===== config.mk =====
export PLATFORM = ihp-sg13g2
export DESIGN_NAME = distance1
export DESIGN_NICKNAME = d
export VERILOG_FILES = /design/src/rtl/distance1_pkg.sv /design/src/rtl/distance1_popcount.sv /design/src/rtl/distance1.sv
export SDC_FILE = /design/constraint.sdc
export NUM_CORES = 1
export LEC_CHECK = 0
export ABC_AREA = 1
export BUFFER_PORTS_ARGS = -buffer_cell sg13g2_buf_2
export CAP_MARGIN = 10
export CORE_AREA = 18 18 81 84
export DETAILED_ROUTE_END_ITERATION = 7
export DIE_AREA = 0 0 99 102
export SLEW_MARGIN = 20
export SYNTH_ARGS = -nofsm -noshare
export SYNTH_HDL_FRONTEND = slang
export SYNTH_SLANG_ARGS = --single-unit

===== constraint.sdc =====
create_clock -name CLK -period 1.3 [get_ports CLK]
set_input_delay 0.13 -clock CLK [delete_from_list [all_inputs] [get_ports CLK]]
set_output_delay 0.13 -clock CLK [all_outputs]
set_load 0.02 [all_outputs]

===== src/rtl/distance1_pkg.sv =====
// Shared constants for the distance1 LBIST signature comparator.
package distance1_pkg;
    localparam int SIG_W = 8;
    localparam int CNT_W = 8;
endpackage


===== src/rtl/distance1_popcount.sv =====
// Combinational balanced adder tree counting the ones in a WIDTH-bit vector.
module distance1_popcount
    import distance1_pkg::*;
#(
    parameter int WIDTH = SIG_W
) (
    input  logic [WIDTH-1:0] bits_i,
    output logic [CNT_W-1:0] count_o
);
    localparam int LEVELS = (WIDTH > 1) ? $clog2(WIDTH) : 0;
    localparam int LEAVES = 1 << LEVELS;

    // Heap-ordered tree: node k has children 2k+1 and 2k+2, leaves start at LEAVES-1.
    logic [CNT_W-1:0] node [0:2*LEAVES-2];

    genvar gi;
    generate
        for (gi = 0; gi < LEAVES; gi++) begin : g_leaf
            if (gi < WIDTH) begin : g_bit
                assign node[LEAVES-1+gi] = CNT_W'(bits_i[gi]);
            end else begin : g_pad
                assign node[LEAVES-1+gi] = '0;
            end
        end
        for (gi = 0; gi < LEAVES-1; gi++) begin : g_sum
            assign node[gi] = node[2*gi+1] + node[2*gi+2];
        end
    endgenerate

    assign count_o = node[0];
endmodule


===== src/rtl/distance1.sv =====
// LBIST signature comparator: registered XOR failing-bit map and Hamming distance.
// Optional macro DISTANCE1_STICKY_EN turns RED_SIG into a fault map sticky until RST.
module distance1
    import distance1_pkg::*;
#(
    parameter int WIDTH = SIG_W
) (
    input  logic             CLK,
    input  logic             RST,
    input  logic [WIDTH-1:0] SIG_IN,
    input  logic [WIDTH-1:0] SIG_OUT,
    output logic [CNT_W-1:0] NUMBER,
    output logic [WIDTH-1:0] RED_SIG
);
    logic [WIDTH-1:0] diff;
    logic [WIDTH-1:0] red_sig_d;
    logic [WIDTH-1:0] red_sig_q;
    logic [CNT_W-1:0] number_d;
    logic [CNT_W-1:0] number_q;

    assign diff = SIG_IN ^ SIG_OUT;

`ifdef DISTANCE1_STICKY_EN
    assign red_sig_d = red_sig_q | diff;
`else
    assign red_sig_d = diff;
`endif

    // Counting the next map keeps NUMBER and RED_SIG describing the same state.
    distance1_popcount #(.WIDTH(WIDTH)) u_popcount (
        .bits_i  (red_sig_d),
        .count_o (number_d)
    );

    always_ff @(posedge CLK) begin
        if (RST) begin
            red_sig_q <= '0;
            number_q  <= '0;
        end else begin
            red_sig_q <= red_sig_d;
            number_q  <= number_d;
        end
    end

    assign RED_SIG = red_sig_q;
    assign NUMBER  = number_q;
endmodule


=== After elaboration in Yosys (flattened, before gate mapping) ===
Index checks and enable logic that the tools add are counted.

* Flip-flop bits (word level): 16
* Latch bits: 0
* RAM bits: 0
* ROM bits: 0
* Input bits: 18
* Output and inout port bits: 16
* Logic and storage cells: 10
* Memories kept: 0

* $add $sub $neg: 7
* Multipliers: 0
* Divide/modulo/power cells: 0
* Order comparisons: 0
* Equal/unequal tests: 0
* Shifts and indexed selects: 0
* Muxes and demuxes: 0
* Bitwise logic cells: 1
* Reductions and logical operators: 0

{| class="wikitable"
|+ Operator list
! cell !! count
|-
| 1-bit by 1-bit adder with 2-bit output || 4
|-
| 8-bit bitwise XOR || 1
|-
| 2-bit by 2-bit adder with 3-bit output || 2
|-
| 3-bit by 3-bit adder with 4-bit output || 1
|}

=== Longest topological paths before layout ===
Gate-level depths: netlist of run 1.

* Depth in word-level cells: 4
* Gate-level depth with buffers: 11
* Depth with buffers taken out: 11

=== Cells and area by module ===
Synthesis of run 1 repeated with hierarchy kept, for this count alone.

* Cells, all modules: 100
* Area, all modules: 1,554.9 sq um

{| class="wikitable"
|+ Modules (own cells, without submodules)
! module !! times used !! cells an instance !! area each (sq um)
|-
| distance1 || 1 || 50 || 1,106.8
|-
| distance1_popcount || 1 || 50 || 448.2
|}

=== Least setup slack after synthesis of run 1 ===
OpenSTA, ideal clock, no wires.

* Path kind: input-to-reg
* Start: input SIG_IN[4]
* End: register number_q[2], in the netlist NUMBER[2]
* Arrival time: 0.994 ns
* Data required time: 1.182 ns
* Setup slack: 0.188 ns
* Cell stages on the path: 11
* Path through: xnor2_1 > xor2_1 > inv_1 > nand3_1 > nand3_1 > nand2_1 > nor2b_2 > nand2_2 > nand2_1 > nand2_1 > nor2b_1

* Cells in the longest elaborated chain, start to end: 4

{| class="wikitable"
|+ Ends and longest elaborated chain
! what !! line !! text
|-
| start: declaration || distance1.sv:10 || <nowiki>input logic [WIDTH-1:0] SIG_IN,</nowiki>
|-
| 8-bit bitwise XOR || distance1.sv:21 || <nowiki>assign diff = SIG_IN ^ SIG_OUT;</nowiki>
|-
| 1-bit by 1-bit adder with 2-bit output || distance1_popcount.sv:26 || <nowiki>assign node[gi] = node[2*gi+1] + node[2*gi+2];</nowiki>
|-
| 2-bit by 2-bit adder with 3-bit output || distance1_popcount.sv:26 ||
|-
| 3-bit by 3-bit adder with 4-bit output || distance1_popcount.sv:26 ||
|-
| end signal: assignment || distance1.sv:41 || <nowiki>number_q <= number_d;</nowiki>
|-
| end: declaration || distance1.sv:19 || <nowiki>logic [CNT_W-1:0] number_q;</nowiki>
|}

Every way passes these cells.
A chain may end at the register's enable or synchronous reset.

=== Worst setup path in the final report of run 1 ===
* Start: input SIG_OUT[4]
* End: register number_q[2], in the netlist NUMBER[2]

* Cells in the longest elaborated chain, start to end: 4

{| class="wikitable"
|+ Ends and longest elaborated chain
! what !! line !! text
|-
| start: declaration || distance1.sv:11 || <nowiki>input logic [WIDTH-1:0] SIG_OUT,</nowiki>
|-
| 8-bit bitwise XOR || distance1.sv:21 ||
|-
| 1-bit by 1-bit adder with 2-bit output || distance1_popcount.sv:26 ||
|-
| 2-bit by 2-bit adder with 3-bit output || distance1_popcount.sv:26 ||
|-
| 3-bit by 3-bit adder with 4-bit output || distance1_popcount.sv:26 ||
|}

Every way passes these cells.

==> results of run 1 <==
==> worst max-delay path: cells and delay by family <==
kind	cells	cell delay, ns
xor gates and xnor gates	4	0.59
buffers and inverters	2	0.16
and+or+nand+nor	5	0.33
==> worst paths after layout <==
| check | end | slack, ns |
|---|---|---|
| max | NUMBER[2]$_SDFF_PP0_ | 0.15 |
| min | NUMBER[3]$_SDFF_PP0_ | 0.12 |
==> final cells by class <==
class	instances	area, sq um
sequential	12	588
timing repair buffer	34	299
clock buffer	3	27.2
multi-input combinational	57	588
fill	261	2350
inverter	7	38.1
tie	16	116
==> power by group through the flow <==
stage / Sequential (mW) / Combinational (mW) / Clock [mW]
2_1_floorplan: 0.600 / 0.168 / 0
4_1_cts: 0.563 / 0.281 / 0.120
6_report: 0.563 / 0.290 / 0.114
3_3_place_gp: 0.570 / 0.270 / 0
3_5_place_dp: 0.571 / 0.280 / 0
5_1_grt: 0.563 / 0.326 / 0.139
==> through the flow <==
step	instance area (sq um)	instances	setup WS [ns]
floorplan	1360	97	0.188
global placement	1600	122	0.0322
detailed placement	1600	122	-0.0230
CTS	1620	125	0.154
global route	1660	129	0.0196
finish	1660	129	0.152
==> per-layer routing <==
metal | vias to the layer above | wire [um] | global-route usage [%]
Metal5 | - | 0 | 0
Metal4 | 0 | 23 | 0
Metal3 | 8 | 868 | 4.31
Metal2 | 262 | 1620 | 11.0
Metal1 | 343 | - | -
==> cells by family after synthesis <==
| family | share of synthesized area, % |
|---|---|
| DFF | 46.6 |
| buffers and inverters | 5.90 |
| AOI/OAI and AO/OA | 4.03 |
| and+or+nand+nor | 25.0 |
| xor gates and xnor gates | 17.3 |
| other | 1.15 |
==> layout by cell type, fill, tap and decap left out <==
cell,instances
buf_2,32
dfrbpq_1,12
tiehi,12
nand3_1,11
xnor2_1,9
nand2_1,8
inv_1,7
nor2_1,7
xor2_1,6
buf_1,5
tielo,4
nor2_2,2
nand2_2,2
o21ai_1,2
nor2b_1,2
a21oi_1,2
nor3_1,2
a21oi_2,1
nor2b_2,1
nand2b_1,1
and2_1,1
==> state kept, by name, summed over array words and instances (netlist names) <==
register	flops
NUMBER	4
RED_SIG	8
==> timing repair <==
action | 4_1_cts | 5_1_grt
resized for setup | 0 | 1
setup buffers | 0 | 4
hold buffers | 0 | 0
setup endpoints to repair | 0 | 1
==> results.py, run 1 <==
metrics = {
    "power": {
        "power_mw": 0.967,
        "pwr-share-seq_pct": 58.2,
        "power.leakage_nw": 154,
        "peakVddDrop_mv": 2.53,
        "sw_frac_of_total_pct": 25.4,
        "powerDensity_nw_per_um2": 584,
        "intPower_mw": 0.722,
        "power_frac_clock_pct": 11.8,
        "p_sw_mw": 0.245,
        "comb_power_share_pct": 30.0,
    },
    "timing": {
        "finalSetupViolations": 0,
        "slew_headroom_pct": 92.2,
        "finalCriticalPeriod_ns": 1.15,
        "slew_viol_final": 0,
        "clock.fmax_mhz": 871,
        "rsz0062_at_grt": "no",
        "drv_fanout": 0,
        "hold_slack_ns": 0.115,
        "setup_tns_ns": 0,
        "worst_slew_pin_slew_ns": 0.196,
        "min_period_over_period_pct": 88.3,
        "finalHoldViolCount": 0,
    },
    "synthesis": {
        "synth_area_leader_cell": "dfrbpq_1",
        "synthCells": 83,
        "ys_warn_count": 1,
        "synth_area_leaders": "dfrbpq_1 (47%), xnor2_1 (10%), nand3_1 (7.9%)",
        "synth_top_area_share_pct": 46.6,
        "synth-seq-cells": 12,
        "yosysMostFrequentCell": "dfrbpq_1",
        "synth_top_flop_cell": "dfrbpq_1",
        "ys_seq_area_share_pct": 46.6,
        "synthTopCellsByCount": "dfrbpq_1 (12), nand3_1 (11), nand2_1 (9), xnor2_1 (9)",
        "syn_avg_cell_area_sq_um": 15.2,
        "synth_area_sq_um": 1260,
        "ys_types": 20,
    },
    "finish": {
        "syn_to_final_growth_pct": 31.4,
        "fin_util_pct": 41.3,
        "antenna_cells": 0,
        "nets": 149,
        "drive_gt1_share_pct": 29.5,
    },
    "status": {
        "outcome": "finished, final reports clean",
    },
    "die": {
        "top_level_ports": 34,
        "die_w_um": 99,
        "num_tap_cells": 0,
        "row_count": 17,
        "start_util_pct": 31.4,
        "fp.dieH_um": 102,
        "core_area_sq_um": 4010,
        "dieArea_sq_um": 10100,
    },
    "routing": {
        "drc": 0,
        "wire_per_inst_um": 19.5,
        "vias": 613,
        "via_per_inst": 4.75,
        "drt-initial-drc-count": 47,
        "route.final.wire_length_um": 2510,
        "first_pass_iters": 4,
        "final_antenna_net_count": 0,
    },
    "placed_design": {
        "portBuffers": 29,
        "dpl.hpwl_um": 2120,
        "gp_congestion": 0.458,
    },
    "hold_path": {
        "hold_class": "input port to register",
        "hold_depth": 2,
        "hold_start": "RST",
    },
    "setup_path": {
        "cp-start-kind": "input port",
        "path_cells": "buf_2 -> xnor2_1 -> buf_1 -> nor2_2 -> xnor2_1 -> xor2_1 -> xnor2_1 -> nand2_2 -> nand2_1 -> nand2_1 -> nor2b_1",
        "path_max_fanout": 4,
        "worstSetupEndpointType": "register",
        "path_common_cell": "xnor2_1",
        "required_ns": 1.36,
        "cp_slowest_stage_delay_ns": 0.17,
        "path_class": "input port to register",
        "startpoint": "SIG_OUT[4]",
        "slowest_stage": "xor2_1",
        "cp_data_arrival_time_ns": 1.21,
    },
    "clock_network": {
        "cts_root_buf": "buf_2",
        "numCtsBuffers": 3,
        "cts_buffer_depth": 2,
        "h-tree-depth": 1,
        "clkSlewWorstSetupHoldPaths_ns": 0.06,
        "clkSinkCount": 12,
        "cts_tree": "built",
    },
    "job": {
        "cap_violations": 0,
    },
    "grt": {
        "grt_usage_pct": 3.64,
        "grt_pass1_wl_um": 3920,
        "grt_remaining_overflow": 0,
        "grt_pass1_vias": 639,
        "grt_max_degree": 8,
        "antenna_found_initial": 0,
    },
}
(Power assumes the default switching activity.)
==> run 2, diff against run 1 <==
--- a/config.mk
+++ b/config.mk
@@ -9,6 +9,7 @@
 export BUFFER_PORTS_ARGS = -buffer_cell sg13g2_buf_2
 export CAP_MARGIN = 10
 export CORE_AREA = 18 18 81 84
+export CTS_BUF_LIST = sg13g2_buf_16
 export DETAILED_ROUTE_END_ITERATION = 7
 export DIE_AREA = 0 0 99 102
 export SLEW_MARGIN = 20
==> run 2 against run 1 <==
Sequential power is 0.9% higher. Final cell count is 2.3% higher. Critical path depth rose by 1. Clock power grew to 3.8 times the previous value. Utilization rose by 3.3 points. Flip-flop and latch count unchanged. Fmax shrank 3.9%. Die area unchanged. Total power up 35%. Design area is 8.1% higher. Critical endpoint unchanged. Largest cell class is now multi-input combinational cells.
==> results.py, run 2 (synthesis results as in run 1) <==
metrics = {
    "status": {
        "outcome": "finished, final reports clean",
    },
    "finish": {
        "largest_reg_flops": 8,
        "antenna_cells": 0,
        "syn_to_final_growth_pct": 42.0,
        "drive_gt1_share_pct": 29.5,
        "seq_area_sq_um": 588,
        "multi_input_area_sq_um": 591,
        "nets": 152,
        "fin_cells": 132,
        "fin_util_pct": 44.7,
        "layout_common_cells": "buf_2 (29), dfrbpq_1 (12), tiehi (12), nand3_1 (11), xnor2_1 (9)",
        "n_fill_cell": 250,
        "layout_commonest_cell": "buf_2",
    },
    "power": {
        "power_frac_clock_pct": 33.4,
        "sw_frac_of_total_pct": 21.7,
        "pwr-share-seq_pct": 43.4,
        "powerDensity_nw_per_um2": 731,
        "comb_power_share_pct": 23.2,
        "power.leakage_nw": 149,
        "p_sw_mw": 0.283,
        "peakVddDrop_mv": 2.64,
        "intPower_mw": 1.03,
    },
    "timing": {
        "finalHoldViolCount": 0,
        "slew_viol_final": 0,
        "slew_headroom_pct": 92.0,
        "finalSetupViolations": 0,
        "min_period_over_period_pct": 92.0,
        "setup_tns_ns": 0,
        "finalCriticalPeriod_ns": 1.20,
        "worst_slew_pin_slew_ns": 0.200,
        "clock.fmax_mhz": 837,
        "drv_fanout": 0,
    },
    "clock_network": {
        "cts_tree": "built",
        "numCtsBuffers": 3,
        "clkSinkCount": 12,
        "clkSlewWorstSetupHoldPaths_ns": 0.02,
        "h-tree-depth": 1,
        "cts_buffer_depth": 2,
        "cts_root_buf": "buf_16",
    },
    "grt": {
        "antenna_found_initial": 0,
        "grt_max_degree": 8,
        "grt_pass1_vias": 640,
        "grt_usage_pct": 3.65,
        "grt_remaining_overflow": 0,
        "grt_pass1_wl_um": 3930,
    },
    "routing": {
        "drc": 0,
        "route.final.wire_length_um": 2540,
        "vias": 639,
        "drt-initial-drc-count": 47,
        "via_per_inst": 4.84,
        "final_antenna_net_count": 0,
        "wire_per_inst_um": 19.3,
        "first_pass_iters": 4,
    },
    "setup_path": {
        "endpoint": "NUMBER[2]$_SDFF_PP0_",
        "path_cells": "buf_2 -> xnor2_1 -> xor2_1 -> buf_1 -> nand3_1 -> nand3_1 -> nand2_1 -> nor2b_2 -> nand2_2 -> nand2_1 -> nand2_1 -> nor2b_1",
        "path_max_fanout": 4,
        "required_ns": 1.31,
        "worstSetupEndpointType": "register",
        "startpoint": "SIG_OUT[4]",
        "cp_data_arrival_time_ns": 1.20,
        "cp-start-kind": "input port",
        "cp_slowest_stage_delay_ns": 0.20,
        "path_common_cell": "nand2_1",
        "slowest_stage": "xor2_1",
        "path_class": "input port to register",
    },
    "job": {
        "cap_violations": 0,
    },
    "hold_path": {
        "hold_start": "RST",
        "hold_class": "input port to register",
    },
    "die": {
        "dieArea_sq_um": 10100,
        "core_area_sq_um": 4010,
        "die_w_um": 99,
        "top_level_ports": 34,
        "row_count": 17,
        "num_tap_cells": 0,
        "start_util_pct": 31.4,
        "fp.dieH_um": 102,
    },
    "placed_design": {
        "gp_congestion": 0.458,
        "portBuffers": 29,
        "dpl.hpwl_um": 2120,
        "dp.cells": 122,
    },
}
[run 2: cell types whose count changed in the layout (fill, tap and decap cells not counted)]
cell     before  now
buf_1         5    8
buf_16        0    3
buf_2        32   29
nand2_1       8    7
nand2_2       2    3
[run 2: stage by stage]
stage	instance area (sq um)	hold WS, ns	power, mW	setup slack [ns]
final	1790	0.165	1.31	0.105
after global routing	1790	0.165	1.37	-0.00500
after CTS	1730	0.162	1.29	0.100
after detailed placement	1600	0.291	0.851	-0.0230
after global placement	1600	0.296	0.841	0.0322
after floorplan	1360	0.284	0.768	0.188
[run 2: worst max-delay path: cells and delay by family]
family,cells,cell delay (ns)
XOR/XNOR,2,0.34
AND/OR/NAND/NOR,8,0.56
buffers and inverters,2,0.17
[run 2: worst min-delay path by stage]
stage	end	cells after the start
after global routing	NUMBER[3]$_SDFF_PP0_	2
after floorplan	RED_SIG[2]$_SDFF_PP0_	2
final	NUMBER[3]$_SDFF_PP0_	2
after global placement	NUMBER[3]$_SDFF_PP0_	2
after CTS	NUMBER[3]$_SDFF_PP0_	2
after detailed placement	NUMBER[3]$_SDFF_PP0_	2
[run 2: what timing repair did]
item / in CTS / in global routing
endpoints found under the setup margin: 0 / 3
resized for setup: 0 / 2
hold buffers: 0 / 0
endpoints found under the hold margin: 0 / 0
setup buffers: 0 / 7
[run 2: power groups by stage]
stage                     clock [mW]  sequential (mW)  combinational (mW)
after floorplan                    0            0.600               0.168
after global placement             0            0.570               0.270
after detailed placement           0            0.571               0.280
after CTS                      0.442            0.568               0.281
after global routing           0.463            0.570               0.340
final                          0.437            0.568               0.304
[run 2: cell type report]
type | count | share of cell area, %
multi-input cells | 57 | 33.0
clock buffers | 3 | 7.60
inverters | 7 | 2.13
repair buffers | 37 | 17.9
tie cells | 16 | 6.48
flip-flops and latches | 12 | 32.8
[run 2: layer usage]
layer   GRT usage (%)  wire, um
Metal5              0         0
Metal4              0        71
Metal2           11.1      1590
Metal3           4.24       884
==> run 3, diff against run 2 <==
--- a/config.mk
+++ b/config.mk
@@ -12,6 +12,7 @@
 export CTS_BUF_LIST = sg13g2_buf_16
 export DETAILED_ROUTE_END_ITERATION = 7
 export DIE_AREA = 0 0 99 102
+export RECOVER_POWER = 50
 export SLEW_MARGIN = 20
 export SYNTH_ARGS = -nofsm -noshare
 export SYNTH_HDL_FRONTEND = slang
==> constraint.sdc (replaced) <==
create_clock -name CLK -period 1.3 [get_ports CLK]
set_input_delay 0.13 -clock CLK [delete_from_list [all_inputs] [get_ports CLK]]
set_output_delay 0.13 -clock CLK [all_outputs]
set_load 0.05 [all_outputs]
==> run 3 against run 2 <==
Final cell count unchanged. Non-clock buffer count stayed put. Utilization is 0.23 points lower. Clock power about the same. Global-route usage did not move. Combinational power rose by 18%. Via count is 0.78% lower. Flip-flop and latch count did not move. Sequential power about the same. Critical endpoint unchanged. Largest cell class unchanged. Largest power group unchanged. Highest routed layer unchanged.
==> results.py, run 3 (synthesis results as in run 1) <==
metrics = {
    "setup_path": {
        "slowest_stage": "xor2_1",
        "worstSetupEndpointType": "register",
        "path_delay_family": "simple AND/OR/NAND/NOR gates",
        "required_ns": 1.31,
        "cp_slowest_stage_delay_ns": 0.20,
        "path_common_cell": "nand2_1",
        "critPathBufInv": 2,
        "cp-start-kind": "input port",
        "path_class": "input port to register",
        "path_cells": "buf_2 -> xnor2_1 -> xor2_1 -> buf_1 -> nand3_1 -> nand3_1 -> nand2_1 -> nor2b_2 -> nand2_2 -> nand2_1 -> nand2_1 -> nor2b_1",
        "crit_cells": 12,
        "cp_data_arrival_time_ns": 1.20,
        "path_max_fanout": 4,
    },
    "routing": {
        "wire_per_inst_um": 19.2,
        "via_per_inst": 4.80,
        "wl_metal4_um": 76,
        "wl_metal3_um": 879,
        "first_pass_iters": 4,
        "drt-initial-drc-count": 38,
        "metal2Wirelength_um": 1580,
        "route.final.wire_length_um": 2540,
        "drc": 0,
        "final_antenna_net_count": 0,
        "vias": 634,
    },
    "placed_design": {
        "portBuffers": 29,
        "dp.cells": 122,
        "gp_congestion": 0.458,
        "dpl.hpwl_um": 2120,
    },
    "timing": {
        "finalSetupViolations": 0,
        "min_period_over_period_pct": 92.0,
        "worst_slew_pin_slew_ns": 0.222,
        "hold_slack_ns": 0.201,
        "drv_fanout": 0,
        "finalHoldViolCount": 0,
        "slew_viol_final": 0,
        "slew_headroom_pct": 91.2,
        "clock.fmax_mhz": 837,
        "finalCriticalPeriod_ns": 1.20,
    },
    "grt": {
        "grt_remaining_overflow": 0,
        "grt_pass1_wl_um": 3930,
        "grt_pass1_vias": 640,
        "grt_usage_pct": 3.65,
        "antenna_found_initial": 0,
        "grt_max_degree": 8,
    },
    "die": {
        "top_level_ports": 34,
        "die_w_um": 99,
        "row_count": 17,
        "start_util_pct": 31.4,
        "num_tap_cells": 0,
        "core_area_sq_um": 4010,
        "dieArea_sq_um": 10100,
        "fp.dieH_um": 102,
    },
    "finish": {
        "antenna_cells": 0,
        "largest_reg_flops": 8,
        "fin_cells": 132,
        "syn_to_final_growth_pct": 41.3,
        "layout_common_cells": "buf_2 (24), buf_1 (13), dfrbpq_1 (12), tiehi (12), nand3_1 (11)",
        "nets": 152,
        "layout_commonest_cell": "buf_2",
        "drive_gt1_share_pct": 25.8,
    },
    "power": {
        "pwr-share-seq_pct": 41.7,
        "powerDensity_nw_per_um2": 765,
        "power.leakage_nw": 149,
        "intPower_mw": 1.02,
        "p_sw_mw": 0.340,
        "power_frac_clock_pct": 32.0,
        "comb_power_share_pct": 26.4,
        "peakVddDrop_mv": 2.68,
        "sw_frac_of_total_pct": 25.0,
    },
    "hold_path": {
        "hold_depth": 2,
        "hold_class": "input port to register",
    },
    "job": {
        "cap_violations": 0,
    },
    "clock_network": {
        "numCtsBuffers": 3,
        "clkSinkCount": 12,
        "ctsHoldBuffers": 0,
        "clkSlewWorstSetupHoldPaths_ns": 0.02,
        "cts_buffer_depth": 2,
        "cts_tree": "built",
        "h-tree-depth": 1,
        "cts_root_buf": "buf_16",
    },
    "status": {
        "outcome": "finished, final reports clean",
    },
}
[run 3: path summary, 6_finish.rpt]
check	from	to
setup / recovery	SIG_OUT[4]	NUMBER[2]$_SDFF_PP0_
hold / removal	RST	NUMBER[3]$_SDFF_PP0_
[run 3: layout make-up]
class	instances	area [sq um]
flip-flops and latches	12	588
repair buffers	37	312
clock buffers	3	136
tie cells	16	116
fillers	252	2230
inverters	7	38.1
multi-input cells	57	591
[run 3: stage by stage]
stage,setup TNS (ns),utilization (%),total power [mW],setup WS [ns],area [sq um]
final,0,44.4,1.36,0.105,1780
after CTS,0,43.2,1.35,0.100,1730
after global routing,-0.00500,44.4,1.43,-0.00500,1780
after floorplan,0,-,0.826,0.188,1360
after detailed placement,-0.0230,39.8,0.910,-0.0230,1600
after global placement,0,39.8,0.900,0.0322,1600
[run 3: layer usage]
metal	track usage (%)	up-vias	part of all wire, %
Metal1	-	349	-
Metal2	11.1	268	62
Metal3	4.24	17	35
Metal4	0	0	3.0
Metal5	0	-	0
[run 3: power by group through the flow]
stage               combinational, mW  clock, mW  sequential, mW
global route                    0.395      0.463           0.570
finish                          0.359      0.436           0.568
detailed placement              0.339          0           0.571
global placement                0.330          0           0.570
CTS                             0.340      0.442           0.568
floorplan                       0.175          0           0.651
[run 3: what timing repair did]
action	CTS	global route
endpoints found under the hold margin	0	0
setup buffers	0	7
gates resized for setup	0	2
endpoints found under the setup margin	0	3
